$ cat config.mk
export PLATFORM = ihp-sg13g2
export DESIGN_NAME = pe_nocasc_ctrl
export DESIGN_NICKNAME = d
export VERILOG_FILES = /design/src/rtl/pe_ctrl_pkg.sv /design/src/rtl/pe_ctrl_loop_cnt.sv /design/src/rtl/pe_nocasc_ctrl.sv
export SDC_FILE = /design/constraint.sdc
export NUM_CORES = 1
export LEC_CHECK = 0
export ABC_AREA = 1
export ABC_CLOCK_PERIOD_IN_PS = 1300
export BUFFER_PORTS_ARGS = -buffer_cell sg13g2_buf_4
export CORE_AREA = 20 20 83 86
export CTS_CLUSTER_SIZE = 4
export DETAILED_ROUTE_END_ITERATION = 8
export DIE_AREA = 0 0 103 106
export GPL_TIMING_DRIVEN = 0
export PLACE_DENSITY = 0.78
export SLEW_MARGIN = 20
export SYNTH_ARGS = -nofsm -noshare
export SYNTH_HDL_FRONTEND = slang
export SYNTH_SLANG_ARGS = --single-unit
$ cat constraint.sdc
create_clock -name clock_i -period 1.3 [get_ports clock_i]
set_input_delay 0.13 -clock clock_i [delete_from_list [all_inputs] [get_ports clock_i]]
set_output_delay 0.13 -clock clock_i [all_outputs]
set_load 0.02 [all_outputs]
$ cat src/rtl/pe_ctrl_pkg.sv
// Shared state type, OPMODE words and mux-select codes for the PE_NOCASC sequencer.
package pe_ctrl_pkg;

   typedef enum logic [3:0] {
      StIdle,
      StFetchA,
      StT0,
      StWaitT0,
      StMq,
      StWaitMq,
      StInner,
      StDrain,
      StDone
   } pe_ctrl_state_t;

   localparam logic [6:0] OP_ZERO = 7'b0000000;
   localparam logic [6:0] OP_MUL  = 7'b0000101;
   localparam logic [6:0] OP_MULC = 7'b0110101;

   localparam logic [1:0] SEL_A_AREG   = 2'd0;
   localparam logic [1:0] SEL_A_RES    = 2'd1;
   localparam logic [1:0] SEL_A_MREG   = 2'd2;
   localparam logic [1:0] SEL_B_B      = 2'd0;
   localparam logic [1:0] SEL_B_PPRIME = 2'd1;
   localparam logic [1:0] SEL_B_P      = 2'd2;
   localparam logic [1:0] SEL_C_CIN    = 2'd0;
   localparam logic [1:0] SEL_C_RESDLY = 2'd1;

   // A one-word operand still needs a 1-bit index signal.
   function automatic int unsigned clog2_min1(input int unsigned n);
      return (n > 1) ? $clog2(n) : 1;
   endfunction

endpackage

$ cat src/rtl/pe_ctrl_loop_cnt.sv
// Loop counter with synchronous clear/increment, look-ahead value and terminal flag.
module pe_ctrl_loop_cnt #(
   parameter int unsigned Width = 2,
   parameter int unsigned Max   = 3
) (
   input  logic             clk,
   input  logic             rst,
   input  logic             clr,
   input  logic             en,
   output logic [Width-1:0] cnt_nxt,
   output logic             last
);

   localparam logic [Width-1:0] MaxV = Width'(Max);

   logic [Width-1:0] cnt_q;

   always_comb begin
      cnt_nxt = cnt_q;
      if (clr) begin
         cnt_nxt = '0;
      end else if (en) begin
         cnt_nxt = cnt_q + 1'b1;
      end
   end

   assign last = (cnt_q == MaxV);

   always_ff @(posedge clk) begin
      if (rst) begin
         cnt_q <= '0;
      end else begin
         cnt_q <= cnt_nxt;
      end
   end

endmodule

$ cat src/rtl/pe_nocasc_ctrl.sv
// FIOS Montgomery sequencer for one PE_NOCASC row; all outputs registered.
// Optional cycle counter output enabled by defining PE_CTRL_PERF_CNT_EN.
module pe_nocasc_ctrl
   import pe_ctrl_pkg::*;
#(
   parameter int unsigned S     = 4,
   parameter int unsigned ABREG = 1,
   parameter int unsigned MREG  = 1
) (
   input  logic                       clock_i,
   input  logic                       reset_i,
   input  logic                       start_i,
   output logic                       busy_o,
   output logic                       done_o,
   output logic [clog2_min1(S)-1:0]   a_addr_o,
   output logic [clog2_min1(S)-1:0]   bp_addr_o,
   output logic                       a_reg_en_o,
   output logic                       m_reg_en_o,
   output logic [1:0]                 mux_A_sel_o,
   output logic [1:0]                 mux_B_sel_o,
   output logic [1:0]                 mux_C_sel_o,
   output logic                       CREG_en_o,
   output logic [6:0]                 OPMODE_o,
   output logic                       RES_delay_en_o
`ifdef PE_CTRL_PERF_CNT_EN
   ,
   output logic [31:0]                cycle_cnt_o
`endif
);

   localparam int unsigned L  = 1 + ABREG + MREG;
   localparam int unsigned AW = clog2_min1(S);
   localparam int unsigned WW = clog2_min1(L);
   localparam logic [WW-1:0] LAST_W = WW'(L - 1);

   pe_ctrl_state_t state_q, state_d;
   logic           ph_q, ph_d;

   logic          i_clr, i_en, i_last;
   logic [AW-1:0] i_nxt;
   logic          j_clr, j_en, j_last;
   logic [AW-1:0] j_nxt;
   logic          w_clr, w_en, w_last;
   logic [WW-1:0] w_nxt;
   logic          in_wait;

   pe_ctrl_loop_cnt #(.Width(AW), .Max(S - 1)) u_i_cnt (
      .clk     (clock_i),
      .rst     (reset_i),
      .clr     (i_clr),
      .en      (i_en),
      .cnt_nxt (i_nxt),
      .last    (i_last)
   );

   pe_ctrl_loop_cnt #(.Width(AW), .Max(S - 1)) u_j_cnt (
      .clk     (clock_i),
      .rst     (reset_i),
      .clr     (j_clr),
      .en      (j_en),
      .cnt_nxt (j_nxt),
      .last    (j_last)
   );

   pe_ctrl_loop_cnt #(.Width(WW), .Max(L - 1)) u_w_cnt (
      .clk     (clock_i),
      .rst     (reset_i),
      .clr     (w_clr),
      .en      (w_en),
      .cnt_nxt (w_nxt),
      .last    (w_last)
   );

   assign in_wait = state_q inside {StWaitT0, StWaitMq, StDrain};
   assign w_clr   = !in_wait || w_last;
   assign w_en    = in_wait;
   assign j_clr   = (state_q != StInner);
   // j advances after the m*p_j half of each pair.
   assign j_en    = (state_q == StInner) && ph_q && !j_last;
   assign i_clr   = state_q inside {StIdle, StDone};
   assign i_en    = (state_q == StDrain) && w_last && !i_last;

   always_comb begin
      state_d = state_q;
      ph_d    = 1'b0;
      unique case (state_q)
         StIdle:   if (start_i) state_d = StFetchA;
         StFetchA: state_d = StT0;
         StT0:     state_d = StWaitT0;
         StWaitT0: if (w_last) state_d = StMq;
         StMq:     state_d = StWaitMq;
         StWaitMq: if (w_last) state_d = StInner;
         StInner: begin
            ph_d = ~ph_q;
            if (ph_q && j_last) state_d = StDrain;
         end
         StDrain:  if (w_last) state_d = i_last ? StDone : StFetchA;
         StDone:   state_d = StIdle;
         default:  state_d = StIdle;
      endcase
   end

   // Outputs are decoded from the next state so they line up with the state register.
   always_ff @(posedge clock_i) begin
      if (reset_i) begin
         state_q        <= StIdle;
         ph_q           <= 1'b0;
         busy_o         <= 1'b0;
         done_o         <= 1'b0;
         a_addr_o       <= '0;
         bp_addr_o      <= '0;
         a_reg_en_o     <= 1'b0;
         m_reg_en_o     <= 1'b0;
         mux_A_sel_o    <= SEL_A_AREG;
         mux_B_sel_o    <= SEL_B_B;
         mux_C_sel_o    <= SEL_C_CIN;
         CREG_en_o      <= 1'b0;
         OPMODE_o       <= OP_ZERO;
         RES_delay_en_o <= 1'b0;
      end else begin
         state_q        <= state_d;
         ph_q           <= ph_d;
         busy_o         <= (state_d != StIdle);
         done_o         <= (state_d == StDone);
         a_addr_o       <= i_nxt;
         bp_addr_o      <= j_nxt;
         a_reg_en_o     <= (state_d == StFetchA);
         m_reg_en_o     <= (state_d == StWaitMq) && (w_nxt == LAST_W);
         mux_A_sel_o    <= SEL_A_AREG;
         mux_B_sel_o    <= SEL_B_B;
         mux_C_sel_o    <= SEL_C_CIN;
         CREG_en_o      <= 1'b0;
         OPMODE_o       <= OP_ZERO;
         RES_delay_en_o <= 1'b0;
         case (state_d)
            StT0: begin
               if (i_nxt == '0) begin
                  OPMODE_o <= OP_MUL;
               end else begin
                  OPMODE_o    <= OP_MULC;
                  mux_C_sel_o <= SEL_C_RESDLY;
               end
            end
            StMq: begin
               mux_A_sel_o <= SEL_A_RES;
               mux_B_sel_o <= SEL_B_PPRIME;
               OPMODE_o    <= OP_MUL;
            end
            StInner: begin
               CREG_en_o   <= 1'b1;
               mux_C_sel_o <= SEL_C_RESDLY;
               OPMODE_o    <= OP_MULC;
               if (ph_d) begin
                  mux_A_sel_o    <= SEL_A_MREG;
                  mux_B_sel_o    <= SEL_B_P;
                  RES_delay_en_o <= 1'b1;
               end
            end
            default: begin
            end
         endcase
      end
   end

`ifdef PE_CTRL_PERF_CNT_EN
   always_ff @(posedge clock_i) begin
      if (reset_i) begin
         cycle_cnt_o <= '0;
      end else if ((state_q == StIdle) && start_i) begin
         cycle_cnt_o <= '0;
      end else if (busy_o) begin
         cycle_cnt_o <= cycle_cnt_o + 32'd1;
      end
   end
`endif

endmodule

# ---- After elaboration in Yosys (flattened, before gate mapping)
# Index checks and enable logic that the tools add are counted.
dict set report word_totals {
  in_bits 3
  regBits 28
  out_inout_bits 23
  wordCells 75
}
dict set report op_classes {
  bitwise 2
  addsub 3
  n_mux 20
  n_eq_ne 19
  n_reduce_logical 17
}
# cell n
set op_table {}
lappend op_table {{4-bit one-hot mux with 8 select lines} 1}
lappend op_table {{4-bit by 3-bit == test with 1-bit output (second input constant)} 7}
lappend op_table {{4-bit two-way mux} 6}
lappend op_table {{6-bit one-hot mux with 3 select lines} 1}
lappend op_table {{4-bit by 2-bit == test with 1-bit output (second input constant)} 3}
lappend op_table {{2-bit two-way mux} 5}
lappend op_table {{2-bit == test (second input constant)} 4}
lappend op_table {{4-bit by 1-bit == test with 1-bit output (second input constant)} 2}
lappend op_table {{4-bit == test (second input constant)} 2}
lappend op_table {{2-bit by 1-bit adder with 2-bit output (second input constant)} 3}
lappend op_table {{1-bit logical AND} 6}
lappend op_table {{6-bit two-way mux} 1}
lappend op_table {{4-bit zero test} 1}
lappend op_table {{1-bit two-way mux} 4}
lappend op_table {{4-bit by 3-bit inequality test with 1-bit output (second input constant)} 1}
lappend op_table {{2-bit one-hot mux with 2 select lines} 1}
lappend op_table {{4-bit nonzero test} 1}
lappend op_table {{2-bit OR reduction} 2}
lappend op_table {{1-bit zero test} 3}
lappend op_table {{3-bit nonzero test} 1}
lappend op_table {{2-bit zero test} 1}
lappend op_table {{1-bit NOT} 2}
lappend op_table {{1-bit one-hot mux with 2 select lines} 1}
lappend op_table {{2-bit nonzero test} 1}
lappend op_table {{1-bit logical OR} 1}

# ---- Depth between registers and ports, before layout
# Gate-level depths: netlist of run 1.
dict set report logic_depth {
  ltp_word 8
  ltp_mapped 11
  depth_no_buf 10
}

# ---- Cells and area by module
# Synthesis of run 1 repeated with hierarchy kept, for this count alone.
dict set report unflattened {
  cells_unflattened 149
  hier_area_um2 2300.7
}
# module instances area_per_inst_um2 cells_each seq_area_each_um2
set modules_own_cells {}
lappend modules_own_cells {pe_nocasc_ctrl 1 1645.7 102 930.8}
lappend modules_own_cells {{pe_ctrl_loop_cnt at u_i_cnt ...} 2 219.5 16 98.0}
lappend modules_own_cells {{pe_ctrl_loop_cnt at u_w_cnt} 1 215.9 15 98.0}

# ---- Worst setup path before layout of run 1
# Ideal clock, no wire load.
dict set report synth_path {
  kind {register -> register}
  start {register state_q[3]}
  end {register OPMODE_o[2]}
  arrival_time_ps 953
  slack_ps 230
  stages_incl_launch_ff 10
  period_less_slack_ps 1070
  setup_time_ps 117
  path_buffers 0
  t_required_ps 1183
  path_cell_list {dfrbpq_1 -> inv_4 -> nand3_1 -> nor2_1 -> nor2_1 -> nand2_2 -> nand4_1 -> nand2_1 -> nand2_1 -> nand2_1}
}
dict set report synth_via {
  elab_chain_len 4
  word_cells_on_any_way 18
  classes_between {eq/ne (10); mux (7); reduce/logical (1)}
}
# element line_no
set synth_rtl {}
lappend synth_rtl {{start, declared} pe_nocasc_ctrl.sv:36} ;# pe_ctrl_state_t state_q, state_d;
lappend synth_rtl {{start signal, assigned} pe_nocasc_ctrl.sv:106} ;# state_q <= StIdle;
lappend synth_rtl {{start signal, assigned} pe_nocasc_ctrl.sv:121} ;# state_q <= state_d;
lappend synth_rtl {{4-bit by 3-bit == test with 1-bit output (tied with other cells)} pe_nocasc_ctrl.sv:86} ;# unique case (state_q)
lappend synth_rtl {{4-bit one-hot mux with 8 select lines (*)} pe_nocasc_ctrl.sv:86}
lappend synth_rtl {{4-bit by 3-bit == test with 1-bit output or 4-bit by 2-bit == test with 1-bit output (tied branches)} pe_nocasc_ctrl.sv:135} ;# case (state_d)
lappend synth_rtl {{6-bit one-hot mux with 3 select lines (*)} pe_nocasc_ctrl.sv:135}
lappend synth_rtl {{end signal, assigned} pe_nocasc_ctrl.sv:133} ;# OPMODE_o <= OP_ZERO;
lappend synth_rtl {{end signal, assigned} pe_nocasc_ctrl.sv:138} ;# OPMODE_o <= OP_MUL;
lappend synth_rtl {{end signal, assigned} pe_nocasc_ctrl.sv:140} ;# OPMODE_o <= OP_MULC;
lappend synth_rtl {{end, declared} pe_nocasc_ctrl.sv:23} ;# output logic [6:0] OPMODE_o,
# Every way passes the cells marked *; elsewhere a longest branch is shown, timed or not.
# A chain may end at the register's enable or synchronous reset.

# ---- Final worst setup path of run 1
dict set report layout_path {
  start {register state_q[3]}
  end {register mux_C_sel_o[0]}
}
dict set report layout_via {
  elab_chain_len 8
  word_cells_on_any_way 25
  classes_between {eq/ne (10); mux (10); reduce/logical (5)}
}
# element line_no
set layout_rtl {}
lappend layout_rtl {{4-bit by 3-bit == test with 1-bit output} {pe_nocasc_ctrl.sv:81, pe_nocasc_ctrl.sv:86}}
lappend layout_rtl {{1-bit logical AND (2 in series)} pe_nocasc_ctrl.sv:81} ;# assign i_en = (state_q == StDrain) && w_last && !i_last;
lappend layout_rtl {{2-bit two-way mux} pe_ctrl_loop_cnt.sv:22} ;# end else if (en) begin
lappend layout_rtl {{2-bit two-way mux} pe_ctrl_loop_cnt.sv:20} ;# if (clr) begin
lappend layout_rtl {{2-bit zero test} pe_nocasc_ctrl.sv:137} ;# if (i_nxt == '0) begin
lappend layout_rtl {{1-bit two-way mux} pe_nocasc_ctrl.sv:137}
lappend layout_rtl {{1-bit one-hot mux with 2 select lines (*)} pe_nocasc_ctrl.sv:135}
lappend layout_rtl {{end signal, assigned} pe_nocasc_ctrl.sv:131} ;# mux_C_sel_o <= SEL_C_CIN;
lappend layout_rtl {{end signal, assigned} pe_nocasc_ctrl.sv:141} ;# mux_C_sel_o <= SEL_C_RESDLY;
lappend layout_rtl {{end signal, assigned} pe_nocasc_ctrl.sv:151} ;# mux_C_sel_o <= SEL_C_RESDLY;
lappend layout_rtl {{end, declared} pe_nocasc_ctrl.sv:21} ;# output logic [1:0] mux_C_sel_o,
# Marked as above.

==> results.md, run 1 <==
- Syn Area/Cell: 15.6 µm²
- Crit start category: register
- Outcome: completed
- Leading post-synthesis cells by instance count: 21 x dfrbpq_1, 18 x nand2_1, 16 x nor2_1
- Inserted Clock Buffers: 5
- Slew of the pin with the lowest slew margin: 175 ps
- Drt wl/cell: 18.4 µm
- N_diodes: 0
- P_leak: 98.2 nW
- Yosys reg bits: 21
- Placer congestion estimate: 0.501
- First-pass GRT wire length: 5050 µm
- Total negative setup slack: 0 ps
- RSZ-0062 raised after global routing: false
- IO buf count: 20
- Synth area leader: dfrbpq_1
- Syn Inst Count: 118
- Largest net degree at the start of global routing: 9
- CTS Root Cell: buf_2
- Vias in the first global route: 835
- Yosys top cell area share: 55.8%
- Residual DRC: 0
- Total chip power: 1.22 mW
- Net Sw Frac: 17.1%
- Type of the worst min-delay path: primary input to register
- WP data required: 1370 ps
- Clock power frac: 18.3%
- Comb power frac: 7.9%
- Via Count: 827
- Count leader, synth: dfrbpq_1
- Grt total ovfl: 0
- CTS tree: built
- Starting Density: 48.8%
- Synth Cell Area: 1840 µm²
- Worst Setup End Kind: register
- Fmax: 837 MHz
- Dpl ws: 78.8 ps
- Total internal power: 1.01 mW
- Synth area leaders: dfrbpq_1 56%, nand2_1 7.1%, nor2_1 6.3%
- Worst Setup Slack, final: 106 ps
- Post-route cell area: 2410 µm²
- Final Hold Fails: 0
- Skew final: 6.47 ps
- WP data arrival: 1260 ps
- DP Area: 2310 µm²
- DRT Pass-1 Iters: 4
- Seq/Total Area, Yosys: 55.8%
- 1st-iter DRT viols: 41
- VDD IR max: 7.71 mV
- Sink Count: 21
- Detailed Route WL: 3180 µm
- Pwr Density: 506 nW/µm²
- CP Class: register to register
- Worst relative slew slack: 93.0%
- Synth unique cells: 23
- Tapcell Cnt: 0
- Die area: 10900 µm²
- Setup-failing EPs final: 0
- Pins Over Slew Limit: 0
- Predominant post-synthesis flop cell: dfrbpq_1
- Htree depth: 2
- Maximum clock insertion buffer count: 2
- Period utilisation layout: 91.9%
- Clk Latency, worst-skew pair: 200 ps
- Layout cell share with drive strength beyond 1: 23.1%
- Hpwl dp: 2610 µm
- Initial antenna violation count: 0
- Clock-pin slew on the worst setup and hold paths: 60 ps
- DR vias/cell: 4.78
- Global Route Usage Sum: 4.35%
- Fin crit period: 1190 ps
- CORE AREA: 3770 µm²
- # nets final: 175
- Sequential power share: 73.8%
- Die extent in y: 106 µm
- Syn-to-layout area delta: 30.7%
- FP Rows: 16
- Antenna violation net count after detailed routing: 0
- Max-fanout violation count: 0
- Ys Warns: 1
- Max Cap Viol: 0
- Layout fillers: 202
- I/O pins: 26
- Critical path peak fanout: 7
- P_sw: 208 µW
- Chip width: 103 µm
[repair_timing]
item / 4_1_cts / 5_1_grt
setup buffers: 0 / 3
endpoints found under the hold margin: 0 / 0
gates resized for setup: 0 / 2
endpoints found under the setup margin: 0 / 5
hold buffers: 0 / 0
[sequential cells by signal, indices dropped and copies added (netlist names), 2 cells and up]
name           cells
state_q            4
OPMODE_o           2
a_addr_o           2
mux_B_sel_o        2
u_j_cnt.cnt_q      2
u_w_cnt.cnt_q      2
[through the flow]
step           hold slack (ps)  std cells  util, %
2_1_floorplan              248        141        -
3_3_place_gp               259        161     61.0
3_5_place_dp               269        162     61.2
4_1_cts                   57.1        170     62.8
5_1_grt                   29.9        173     63.8
6_report                  64.0        173     63.8
[per-layer routing]
layer | GRT usage (%) | wire length (µm) | share of wire (%)
Metal2 | 12.2 | 1830 | 57
Metal4 | 0 | 50 | 1.6
Metal3 | 6.16 | 1300 | 41
Metal5 | 0 | 0 | 0
[power groups by stage]
stage / combinational (mW) / sequential (mW) / clock, mW
finish: 0.0963 / 0.901 / 0.223
global route: 0.106 / 0.897 / 0.264
CTS: 0.0937 / 0.900 / 0.233
detailed placement: 0.0937 / 0.917 / 0
global placement: 0.0897 / 0.917 / 0
floorplan: 0.0571 / 0.921 / 0
[layout make-up]
class / count / area [µm²] / share of cell area (%)
Clock inverter: 3 / 16.3 / 0.678
Inverter: 12 / 79.8 / 3.31
Sequential cell: 21 / 1030 / 42.7
Timing Repair Buffer: 24 / 327 / 13.6
Clock buffer: 5 / 45.4 / 1.88
Multi-Input combinational cell: 73 / 644 / 26.7
Tie cell: 25 / 181 / 7.53
Buffer: 10 / 87.1 / 3.61
[worst max-delay path, cell delays in order (launching register included)]
cell	delay (ps)
dfrbpq_1	270
nor2_1	140
nor2b_2	170
a21oi_1	90
nand2_2	70
nand4_1	150
buf_1	110
a21oi_1	60
[kinds of logic after synthesis]
logic type / synth area share (%)
AOI/OAI and AO/OA: 5.12
DFF: 55.8
other: 0.787
and+or+nand+nor: 29.2
buffers and inverters: 9.06
[cells in the final DEF (no fill, tap or decap)]
cell type,instances
nand3_1,7
a21oi_1,7
o21ai_1,2
inv_2,2
nor2b_1,3
buf_1,11
inv_4,2
nor2_2,1
buf_4,23
nor3_1,6
tiehi,21
nand2_1,18
inv_1,11
buf_2,5
dfrbpq_1,21
nand2b_2,2
a21o_1,1
nor2b_2,2
nor2_1,16
nand2_2,2
nand4_1,3
tielo,4
nand2b_1,1
nand3b_1,1
nor3_2,1
[worst paths after layout]
check | slack, ps | from | endpoint | cells past startpoint
worst min-delay path | 60 | reset_i | state_q[1]$_SDFF_PP0_ | 2
worst max-delay path | 110 | state_q[3]$_SDFF_PP0_ | mux_C_sel_o[0]$_SDFF_PP0_ | 7
worst max register to register | 110 | state_q[3]$_SDFF_PP0_ | mux_C_sel_o[0]$_SDFF_PP0_ | 7
worst min register to register | 280 | u_w_cnt.cnt_q[0]$_SDFF_PP0_ | u_w_cnt.cnt_q[0]$_SDFF_PP0_ | 1
No activity file was read; power rests on OpenSTA's default activity.
==> run 2, diff against run 1 <==
Settings changed: CORE_AREA 20 20 83 86 to not set, CORE_MARGIN set to 20, CORE_UTILIZATION set to 23, DIE_AREA 0 0 103 106 to not set, PLACE_DENSITY 0.78 to 0.46, RECOVER_POWER set to 25.
==> run 2 against run 1 <==
Against the previous run: final area is 2.6% lower; combinational power is 10% lower; routed wire length is 0.13% lower; die area is 54% higher; first-iteration DRC count is 27% lower; maximum frequency is 0.36% higher; critical endpoint unchanged.
==> results.md, run 2 (synthesis gave the netlist of run 1 again) <==
- Reg with most FFs: state_q (unchanged)
- CP dominant cell by count: a21oi_1 (unchanged)
- Type of the worst min-delay path: primary input to register (unchanged)
- Largest stage delay, worst path: 250 ps (was 270 ps)
- 1st-iter DRT viols: 30 (was 41)
- Routed wl Metal4: 33 µm (was 50 µm)
- Global Route Usage Sum: 2.97% (was 4.35%)
- Vias in the first global route: 889 (was 835)
- Placer congestion estimate: 0.510 (was 0.501)
- Resized cells post-CTS: 0 (unchanged)
- Pwr Density: 547 nW/µm² (was 506 nW/µm²)
- Drt wl/cell: 18.5 µm (was 18.4 µm)
- Sink Count: 21 (unchanged)
- Hpwl dp: 2610 µm (about the same)
- Fmax: 841 MHz (was 837 MHz)
- Total internal power: 1.07 mW (was 1.01 mW)
- Worst path cell trace: nor2_1 -> nor2b_1 -> a21oi_1 -> nand2_2 -> nand4_1 -> buf_1 -> a21oi_1 (was nor2_1 -> nor2b_2 -> a21oi_1 -> nand2_2 -> nand4_1 -> buf_1 -> a21oi_1)
- IO buf count: 20 (unchanged)
- Multi-input gate area: 633 µm² (was 644 µm²)
- Sequential power share: 70.7% (was 73.8%)
- Reg area: 1030 µm² (unchanged)
- FP Rows: 22 (was 16)
- Crit path buf inv count: 1 (unchanged)
- Final hold slack: 84.3 ps (was 64.0 ps)
- CP delay by family, top: simple AND/OR/NAND/NOR gates (unchanged)
- Inserted Clock Buffers: 5 (unchanged)
- P_sw: 207 µW (was 208 µW)
- CTS Root Cell: buf_4 (was buf_2)
- CTS tree: built (unchanged)
- Max-fanout violation count: 0 (unchanged)
- Most frequent cells in the layout: 21 x dfrbpq_1, 21 x tiehi, 20 x buf_1 (was 23 x buf_4, 21 x dfrbpq_1, 21 x tiehi)
- Clk Latency, worst-skew pair: 190 ps (was 200 ps)
- Comb power frac: 6.8% (was 7.9%)
- Max Cap Viol: 0 (unchanged)
- Max FFs per register: 4 (unchanged)
- Antenna violation net count after detailed routing: 0 (unchanged)
- DR vias/cell: 4.60 (was 4.78)
- Outcome: completed (unchanged)
- Via Count: 792 (was 827)
- Residual DRC: 0 (unchanged)
- P_leak: 324 nW (was 98.2 nW)
- Tapcell Cnt: 0 (unchanged)
- Starting Density: 24.8% (was 48.8%)
- Die area: 16800 µm² (was 10900 µm²)
- Post-CTS Hold Buffers: 0 (unchanged)
- DRT Pass-1 Iters: 2 (was 4)
- Fin crit period: 1190 ps (about the same)
- CORE AREA: 7420 µm² (was 3770 µm²)
- CP max stage cell: dfrbpq_1 (unchanged)
- Htree depth: 2 (unchanged)
- Metal2 WL: 1670 µm (was 1830 µm)
- Setup-failing EPs final: 0 (unchanged)
- Period utilisation layout: 91.5% (was 91.9%)
- Chip width: 130 µm (was 103 µm)
- Die extent in y: 130 µm (was 106 µm)
- Layout fillers: 507 (was 202)
- Worst Setup End Kind: register (unchanged)
- Largest net degree at the start of global routing: 9 (unchanged)
- WP data arrival: 1250 ps (was 1260 ps)
- Slew of the pin with the lowest slew margin: 196 ps (was 175 ps)
- # nets final: 174 (was 175)
- CP Class: register to register (unchanged)
- Maximum clock insertion buffer count: 2 (unchanged)
- Layout cell share with drive strength beyond 1: 16.3% (was 23.1%)
- Syn-to-layout area delta: 27.3% (was 30.7%)
- Pins Over Slew Limit: 0 (unchanged)
- Clock-pin slew on the worst setup and hold paths: 40 ps (was 60 ps)
- I/O pins: 26 (unchanged)
- Grt total ovfl: 0 (unchanged)
- Setup bufs post-CTS: 0 (unchanged)
- WP data required: 1360 ps (was 1370 ps)
- Crit start category: register (unchanged)
- Total chip power: 1.28 mW (was 1.22 mW)
- First-pass GRT wire length: 5180 µm (was 5050 µm)
- N_diodes: 0 (unchanged)
- Final Util: 31.6% (was 63.8%)
- Detailed Route WL: 3180 µm (about the same)
- Initial antenna violation count: 0 (unchanged)
- WL Metal3: 1480 µm (was 1300 µm)
- Clock power frac: 22.6% (was 18.3%)
- Net Sw Frac: 16.2% (was 17.1%)
- Final Hold Fails: 0 (unchanged)
- Critical path peak fanout: 7 (unchanged)
- VDD IR max: 2.98 mV (was 7.71 mV)
- Worst relative slew slack: 92.2% (was 93.0%)
- Skew final: 2.23 ps (was 6.47 ps)
## run 2: changes by cell type in the layout (fill, tap and decap cells not counted)
cell	previous run	this run
nor3_2	1	0
buf_4	23	18
nor3_1	6	7
nor2b_1	3	4
buf_1	11	20
nor2b_2	2	1
buf_2	5	0
## run 2: through the flow
stage               setup WS [ps]  instances  TNS [ps]  cell area [µm²]
finish                        110        172         0             2350
global route                -1.94        172     -1.94             2350
CTS                          77.0        170         0             2400
detailed placement           92.4        162         0             2310
global placement              102        161         0             2300
floorplan                     230        141         0             2010
## run 2: worst paths after layout
path | start | slack, ps | depth (start not counted) | endpoint
setup / recovery | state_q[3]$_SDFF_PP0_ | 110 | 7 | mux_C_sel_o[0]$_SDFF_PP0_
hold / removal | reset_i | 80 | 2 | u_w_cnt.cnt_q[0]$_SDFF_PP0_
setup reg to reg | state_q[3]$_SDFF_PP0_ | 110 | 7 | mux_C_sel_o[0]$_SDFF_PP0_
hold reg to reg | u_w_cnt.cnt_q[0]$_SDFF_PP0_ | 270 | 1 | u_w_cnt.cnt_q[0]$_SDFF_PP0_
## run 2: area by class of cell
cell class	count	area share, %
sequential	21	43.9
multi-input combinational	73	27.0
timing repair buffer	23	10.5
tie	25	7.73
buffer	10	3.71
inverter	12	3.40
clock buffer	5	3.09
clock inverter	3	0.696
## run 2: power by group through the flow
stage	combinational [mW]	clock [mW]	sequential, mW
finish	0.0867	0.289	0.906
global route	0.0989	0.335	0.906
CTS	0.0936	0.308	0.906
detailed placement	0.0935	0	0.918
global placement	0.0920	0	0.918
floorplan	0.0571	0	0.921
## run 2: layer usage
layer   share of wire (%)  up-vias  GRT usage [%]
Metal5                  0        -              0
Metal4                1.0        0              0
Metal3                 46        2           5.02
Metal2                 53      323           7.12
Metal1                  -      467              -
==> run 3, diff against run 2 <==
Settings changed: ABC_CLOCK_PERIOD_IN_PS 1300 to 1000, PLACE_DENSITY 0.46 to 0.47.
Clock period 1.3 ns to 1 ns, I/O delays scaled along.
==> run 3 against run 2 <==
Against the previous run: the run now ends with setup timing unresolved; hold slack lost 28 ps; register-to-register slack lost 270 ps; clock power grew 32%; largest power group unchanged.
==> results.md, run 3 (synthesis gave the netlist of run 1 again) <==
- Setup-failing EPs final: 7 (was 0)
- Failing checks: setup timing
- Most frequent cells in the layout: 22 x buf_1, 21 x tiehi, 21 x buf_4 (was 21 x dfrbpq_1, 21 x tiehi, 20 x buf_1)
- Multi-input gate area: 679 µm² (was 633 µm²)
- Starting Density: 24.8% (unchanged)
- WL Metal3: 1520 µm (was 1480 µm)
- IO buf count: 20 (unchanged)
- Total chip power: 1.70 mW (was 1.28 mW)
- Drt wl/cell: 19.9 µm (was 18.5 µm)
- P_leak: 314 nW (was 324 nW)
- DR vias/cell: 4.90 (was 4.60)
- CP Class: register to register (unchanged)
- Inserted Clock Buffers: 5 (unchanged)
- # nets final: 184 (was 174)
- Worst Setup End Kind: register (unchanged)
- Pins Over Slew Limit: 0 (unchanged)
- RSZ-0062 raised after global routing: true
- Max Cap Viol: 0 (unchanged)
- Reg2reg setup slack: -160 ps (was 110 ps)
- Post-CTS Hold Buffers: 0 (unchanged)
- Slew of the pin with the lowest slew margin: 185 ps (was 196 ps)
- Top sig layer: Metal4 (unchanged)
- Critical path peak fanout: 5 (was 7)
- N_diodes: 0 (unchanged)
- Largest net degree at the start of global routing: 9 (unchanged)
- WP data arrival: 1230 ps (was 1250 ps)
- CORE AREA: 7420 µm² (unchanged)
- Dpl ws: -225 ps (was 92.4 ps)
- Post-route cell area: 2510 µm² (was 2350 µm²)
- Global Route Usage Sum: 3.21% (was 2.97%)
- Max FFs per register: 4 (unchanged)
- Residual DRC: 0 (unchanged)
- Sink Count: 21 (unchanged)
- Final Hold Fails: 0 (unchanged)
- Hold Path Depth: 2 (unchanged)
- Initial antenna violation count: 0 (unchanged)
- Via Count: 892 (was 792)
- FF-to-FF End: OPMODE_o[2]$_SDFF_PP0_ (was mux_C_sel_o[0]$_SDFF_PP0_)
- CTS tree: built (unchanged)
- Hold path endpoint: state_q[1]$_SDFF_PP0_ (was u_w_cnt.cnt_q[0]$_SDFF_PP0_)
- Chip width: 130 µm (unchanged)
- Hpwl dp: 2730 µm (was 2610 µm)
- Crit start category: register (unchanged)
- Period utilisation layout: 116% (was 91.5%)
- Layout cell share with drive strength beyond 1: 29.1% (was 16.3%)
- Reg area: 1040 µm² (was 1030 µm²)
- R2R depth: 9 (was 7)
- First-pass GRT wire length: 5540 µm (was 5180 µm)
- Dpl cells: 162 (unchanged)
- Die area: 16800 µm² (unchanged)
- CTS Root Cell: buf_4 (unchanged)
- Commonest non-fill, non-tap cell in the layout: buf_1
- Routed wl Metal4: 112 µm (was 33 µm)
- Clk Latency, worst-skew pair: 190 ps (about the same)
- Max-fanout violation count: 0 (unchanged)
- Antenna violation net count after detailed routing: 0 (unchanged)
- Reg with most FFs: state_q (unchanged)
- Final hold slack: 56.2 ps (was 84.3 ps)
- WP data required: 1070 ps (was 1360 ps)
- Die extent in y: 130 µm (unchanged)
- Clock-pin slew on the worst setup and hold paths: 40 ps (about the same)
- Fmax: 862 MHz (was 841 MHz)
- Detailed Route WL: 3630 µm (was 3180 µm)
- Vias in the first global route: 869 (was 889)
- Grt total ovfl: 0 (unchanged)
- Pwr Density: 677 nW/µm² (was 547 nW/µm²)
- Tapcell Cnt: 0 (unchanged)
- DRT Pass-1 Iters: 4 (was 2)
- I/O pins: 26 (unchanged)
- Hold Path Origin: reset_i (unchanged)
- Worst relative slew slack: 92.6% (was 92.2%)
- Total negative setup slack: -616 ps (was 0 ps)
- Non-filler cells, final: 182 (was 172)
- Skew final: 3.89 ps (was 2.23 ps)
- Syn-to-layout area delta: 36.2% (was 27.3%)
- Final Util: 33.8% (was 31.6%)
- FP Rows: 22 (unchanged)
- Maximum clock insertion buffer count: 2 (unchanged)
- 1st-iter DRT viols: 32 (was 30)
- DP Area: 2310 µm² (about the same)
- Htree depth: 2 (unchanged)
- Outcome: finished, violations left (was completed)
- Placer congestion estimate: 0.515 (was 0.510)
- VDD IR max: 3.88 mV (was 2.98 mV)
- Fin crit period: 1160 ps (was 1190 ps)
- Type of the worst min-delay path: primary input to register (unchanged)
- Layout fillers: 507 (unchanged)
- Metal2 WL: 2000 µm (was 1670 µm)
- Worst Setup Slack, final: -160 ps (was 110 ps)
- Critical R2R Launch: state_q[3]$_SDFF_PP0_ (unchanged)
[run 3: changes by cell type in the layout (fill, tap and decap cells not counted), moves of 2 or more]
cell and delta:
buf_4 +3, buf_2 +5, nor3_1 -2, nor2b_1 -2
dfrbpq_2 +6, nor3_2 +2, buf_1 +2, nand2_2 +5
nor2b_2 +2, dfrbpq_1 -6, nand2_1 -5
[run 3: how the worst max path moves through the flow]
| stage | start | end | slack, ps | depth (start not counted) |
|---|---|---|---|---|
| after global placement | state_q[1]$_SDFF_PP0_ | OPMODE_o[2]$_SDFF_PP0_ | -190 | 7 |
| after floorplan | state_q[3]$_SDFF_PP0_ | OPMODE_o[2]$_SDFF_PP0_ | -20 | 8 |
| after CTS | u_w_cnt.cnt_q[0]$_SDFF_PP0_ | OPMODE_o[2]$_SDFF_PP0_ | -70 | 11 |
| after detailed placement | state_q[1]$_SDFF_PP0_ | OPMODE_o[2]$_SDFF_PP0_ | -230 | 7 |
| after global routing | state_q[3]$_SDFF_PP0_ | OPMODE_o[2]$_SDFF_PP0_ | -200 | 9 |
| final | state_q[3]$_SDFF_PP0_ | OPMODE_o[2]$_SDFF_PP0_ | -160 | 9 |
[run 3: critical path, cell delays in order, from the launching register on]
cell and delay, ps:
dfrbpq_2 220, buf_2 90, nor3_2 170, a21oi_2 130, nand2_2 60, nand4_1 130, buf_2 130, nand2_2 40
nand2_2 50, nand2_2 30
[run 3: power by group]
| group | internal, mW | switching [mW] |
|---|---|---|
| Combinational | 0.0508 | 0.0889 |
| Sequential | 1.17 | 0.00908 |
| Clock | 0.193 | 0.189 |
| Total | 1.41 | 0.287 |
[run 3: repair_timing]
item,CTS,global route
resized for setup,12,7
pin swaps,4,4
endpoints found under the setup margin,13,7
setup buffers,10,2
[run 3: final cells by class]
class                   instances  area share (%)
clock inverters                 3           0.650
repair buffers                 33            13.9
plain buffers                  10            3.47
clock buffers                   5            2.89
multi-input cells              73            27.0
tie cells                      25            7.23
flip-flops and latches         21            41.4
inverters                      12            3.40
[run 3: metal layers]
metal / up-vias / track usage, %
Metal4: 0 / 0
Metal3: 28 / 4.74
Metal2: 378 / 8.59
Metal5: - / 0
Metal1: 486 / -
